==> config.mk <==
export PLATFORM = ihp-sg13g2
export DESIGN_NAME = pulse_channel_seq
export DESIGN_NICKNAME = d
export VERILOG_FILES = /design/src/rtl/pulse_channel_seq.sv
export SDC_FILE = /design/constraint.sdc
export NUM_CORES = 1
export LEC_CHECK = 0
export ABC_AREA = 0
export BUFFER_PORTS_ARGS = -buffer_cell sg13g2_buf_2
export CAP_MARGIN = 20
export CORE_MARGIN = 20
export CORE_UTILIZATION = 60
export CTS_BUF_LIST = sg13g2_buf_4 sg13g2_buf_8
export DETAILED_ROUTE_END_ITERATION = 16
export GPL_TIMING_DRIVEN = 0
export PLACE_DENSITY = 0.89
export REMOVE_ABC_BUFFERS = 1
export SYNTH_ARGS = -nofsm -noshare
export SYNTH_HDL_FRONTEND = slang
export SYNTH_SLANG_ARGS = --single-unit
export TNS_END_PERCENT = 20
==> constraint.sdc <==
create_clock -name clk -period 1.9 [get_ports clk]
set_clock_uncertainty 0.2 [all_clocks]
set_input_delay 0.285 -clock clk [delete_from_list [all_inputs] [get_ports clk]]
set_output_delay 0.285 -clock clk [all_outputs]
set_load 0.01 [all_outputs]
==> src/rtl/pulse_channel_seq.sv <==
// Square-wave channel core: period timer, duty/custom step sequencer, length counter, mute gating.
// Produces the gated 1-bit pulse consumed by the envelope/volume stage.
module pulse_channel_seq #(
    parameter int STEPS      = 8,
    parameter int TIMER_W    = 11,
    parameter int LEN_W      = 8,
    parameter int MIN_PERIOD = 8
) (
    input  logic                      clk,
    input  logic                      reset_n,
    input  logic                      cpu_en,
    input  logic [TIMER_W-1:0]        period,
    input  logic [1:0]                duty,
    input  logic                      custom_en,
    input  logic [STEPS-1:0]          custom_pattern,
    input  logic                      phase_reset,
    input  logic                      length_load,
    input  logic [LEN_W-1:0]          length_value,
    input  logic                      length_halt,
    input  logic                      half_frame,
    input  logic                      channel_en,
    output logic                      pulse_out,
    output logic                      length_active,
    output logic [$clog2(STEPS)-1:0]  step_out
);

    localparam int STEP_W = $clog2(STEPS);
    localparam logic [STEP_W-1:0]  STEP_8TH  = STEP_W'(STEPS / 8);
    localparam logic [STEP_W-1:0]  STEP_QTR  = STEP_W'(STEPS / 4);
    localparam logic [STEP_W-1:0]  STEP_HALF = STEP_W'(STEPS / 2);
    localparam logic [TIMER_W-1:0] MIN_P     = TIMER_W'(MIN_PERIOD);

    logic [STEP_W-1:0]  step;
    logic [TIMER_W-1:0] timer;
    logic [LEN_W-1:0]   length;
    logic               raw;

    always_ff @(posedge clk) begin
        if (!reset_n) begin
            step   <= '0;
            timer  <= '0;
            length <= '0;
        end else if (cpu_en) begin
            if (timer == '0) begin
                timer <= period;
                step  <= step + 1'b1;
            end else begin
                timer <= timer - 1'b1;
            end
            // Later assignment wins: phase restart overrides a same-cycle advance.
            if (phase_reset)
                step <= '0;

            if (!channel_en)
                length <= '0;
            else if (length_load)
                length <= length_value;
            else if (half_frame && !length_halt && (length != '0))
                length <= length - 1'b1;
        end
    end

    always_comb begin
        raw = 1'b0;
        if (custom_en) begin
            raw = custom_pattern[step];
        end else begin
            case (duty)
                2'b00:   raw =  (step != '0) && (step <= STEP_8TH);
                2'b01:   raw =  (step != '0) && (step <= STEP_QTR);
                2'b10:   raw =  (step != '0) && (step <= STEP_HALF);
                default: raw = !((step != '0) && (step <= STEP_QTR));
            endcase
        end
    end

    assign length_active = (length != '0);
    assign pulse_out     = raw && length_active && (period >= MIN_P);
    assign step_out      = step;

endmodule

==> run metrics <==
overall routing resource usage=7.03%; CP max stage delay=0.32 ns; final worst-path cycle share=87.7%; count leader, synth=dfrbpq_1; Ports=43; grt Metal2 use=19.3%; Avg WL per Cell=21.6 um; Lkg Pwr=73.5 nW; top post-synthesis cells by count=dfrbpq_1 (22), inv_1 (17), o21ai_1 (17), a21oi_1 (13), nand2_1 (13); final setup violation count=0; Die X=108 um; RSZ-0062 raised after global routing=no; largest net degree at the start of global routing=9; Crit Path Max Fanout=8; Layout fillers=224; placed insts=253; Final min period=1.67 ns; Multi-input gate area=1490 um2; grt total ovfl=0; ANT nets after route=0; initial antenna violation count=0; Residual DRC=0; Crit path arrival time=1.18 ns; slowest CP cell=dfrbpq_1; Slew Limit Fails=0; worst reg2reg setup slack=0.31 ns; vias in the first global route=1523; # Post-CTS Setup Buffers=0; Worst Tran Pin Value=0.418 ns; DR vias=1434; die footprint=11700 um2; worst r2r path cells=5; CP Capture Point=pulse_out; Die H=108 um; Clk pin slew, worst setup/hold paths=0.05 ns; non-filler cells, final=260; DPL Wire Length=4540 um; Critical Path Source Type=flop; Metal4 usage=0%; final hold slack=0.0760 ns; fin nets=298; Seq/Total Area, Yosys=38.7%; Placed Area=3280 um2; min-delay worst type=input port to flop; core area=4350 um2; Root Buffer=buf_4; Hold Path Depth=3; Final TNS setup=0 ns; CTS tree=done; library cells used by synthesis=33; Max Cap Viol=0; Pre-antenna DRT Iters=4; layer with the highest usage=Metal2; wire length of the first global-routing pass=9330 um; Hold Fails Final Rpt=0; dominant cell type by area after synthesis=dfrbpq_1; Critical Path RT=1.41 ns; CP Capture Type=output pin; n_taps=0; fmax=0.600 GHz; post-synthesis cell area=2780 um2; FF/Latch Area=1080 um2; flops & latches, synth=22; fin area=3360 um2; number of port buffers=42; max-fanout violation count=0; share of cells above drive strength 1=20.8%; Max Buffers Root-to-Sink=2; Area growth syn-to-layout=20.8%; Area contributors post-synth=dfrbpq_1 (39%), o21ai_1 (5.5%), a21oi_1 (4.2%), nand2_1 (3.4%), inv_1 (3.3%); crit path kind=flop to output pin; Max VDD drop=4.14 mV; post-CTS sizing=0; vias per std cell=5.52; synthesized instance count=190; ys flop type=dfrbpq_1; Final WS setup=0.233 ns; CTS Buf Count=5; status=finished, final reports clean; detailed router's first-iteration violation count=110; crit-path cells=inv_1, nand2_1, a22oi_1, a21o_1, a221oi_1, buf_2; power per cell area=381 nW/um2; Post-Route WL=5620 um; antenna diode count=0; Slew HR=83.3%; pre-CTS setup slack=0.105 ns; row count=17; H-tree levels=2; gpl congestion=0.553; Synth top area share=38.7%; TritonCTS Sinks=22; Initial Utilization=64.0%; worst r2r src=timer[5]$_SDFFE_PN0P_; Metal3 usage=10.1%; Post-CTS Hold Fix Bufs=0; clock latency on the worst-skew pair=0.20 ns; Yosys Warn Count=1; RR Endpoint=step_out[0]$_SDFFE_PN0P_; Worst Setup SP=step_out[0]$_SDFFE_PN0P_; syn_area_per_cell=14.6 um2
[registers in the layout, summed over array words and instances, names as in the netlist]
signal / count
length: 8
timer: 11
step_out: 3
[critical path: cells and delay by family, from the launching register on]
family / cells / cell delay [ns]
and+or+nand+nor: 1 / 0.06
AOI/OAI and AO/OA: 3 / 0.33
DFF: 1 / 0.32
buffers and inverters: 2 / 0.28
[through the flow]
stage                     util, %  power, W
after global routing         77.3   0.00134
after global placement       73.5   0.00107
after floorplan                 -  0.000981
final                        77.3   0.00128
after CTS                    77.3   0.00128
after detailed placement     75.3   0.00108
[cell families (layout without fill, tap and decap cells)]
group | after synthesis | count (layout) | synth area share [%]
and+or+nand+nor | 85 | 85 | 29.5
AOI/OAI and AO/OA | 41 | 41 | 15.1
buffers and inverters | 28 | 77 | 7.57
DFF | 22 | 22 | 38.7
xor gates and xnor gates | 8 | 8 | 4.17
muxes | 5 | 5 | 4.70
other | 1 | 22 | 0.261
[cells in the final DEF (no fill, tap or decap), drive strengths merged]
master	netlist	layout
mux4	2	2
or2	2	2
nand4	6	6
nand2b	10	10
mux2	3	3
o21ai	17	17
nand3b	4	4
a21oi	14	14
and2	7	7
nand2	13	13
a221oi	5	5
xor2	3	3
nor2b	6	6
nor2	12	12
nor4	9	9
nor3	7	7
a21o	3	3
or3	1	1
nand3	7	7
dfrbpq	22	22
tiehi	1	22
a22oi	2	2
xnor2	5	5
or4	1	1
inv	17	19
buf	11	58
[final cells by class]
class                   instances  share of cell area, %
flip-flops and latches         22                   32.1
inverters                      17                   2.75
clock inverters                 2                  0.324
repair buffers                 53                   13.7
multi-input cells             139                   44.2
clock buffers                   5                   2.16
tie cells                      22                   4.75
[how the worst min path moves through the flow]
stage	startpoint	endpoint	slack (ns)
5_1_grt	channel_en	length[2]$_SDFFE_PN0P_	0.07
4_1_cts	channel_en	length[2]$_SDFFE_PN0P_	0.07
3_3_place_gp	length[5]$_SDFFE_PN0P_	length[5]$_SDFFE_PN0P_	0.11
3_5_place_dp	timer[2]$_SDFFE_PN0P_	timer[2]$_SDFFE_PN0P_	0.12
2_1_floorplan	length[7]$_SDFFE_PN0P_	length[7]$_SDFFE_PN0P_	0.08
6_report	period[5]	timer[5]$_SDFFE_PN0P_	0.08
[layer usage]
layer | up-vias | wire, um
Metal4 | 0 | 116
Metal5 | - | 0
Metal3 | 22 | 2230
Metal2 | 613 | 3270
Metal1 | 799 | -
[where the power goes]
| group | switching (W) | internal, W |
|---|---|---|
| registers | 0.0000496 | 0.000719 |
| logic | 0.000156 | 0.000152 |
| clock network | 0.000106 | 0.000100 |
(Power assumes the default switching activity.)
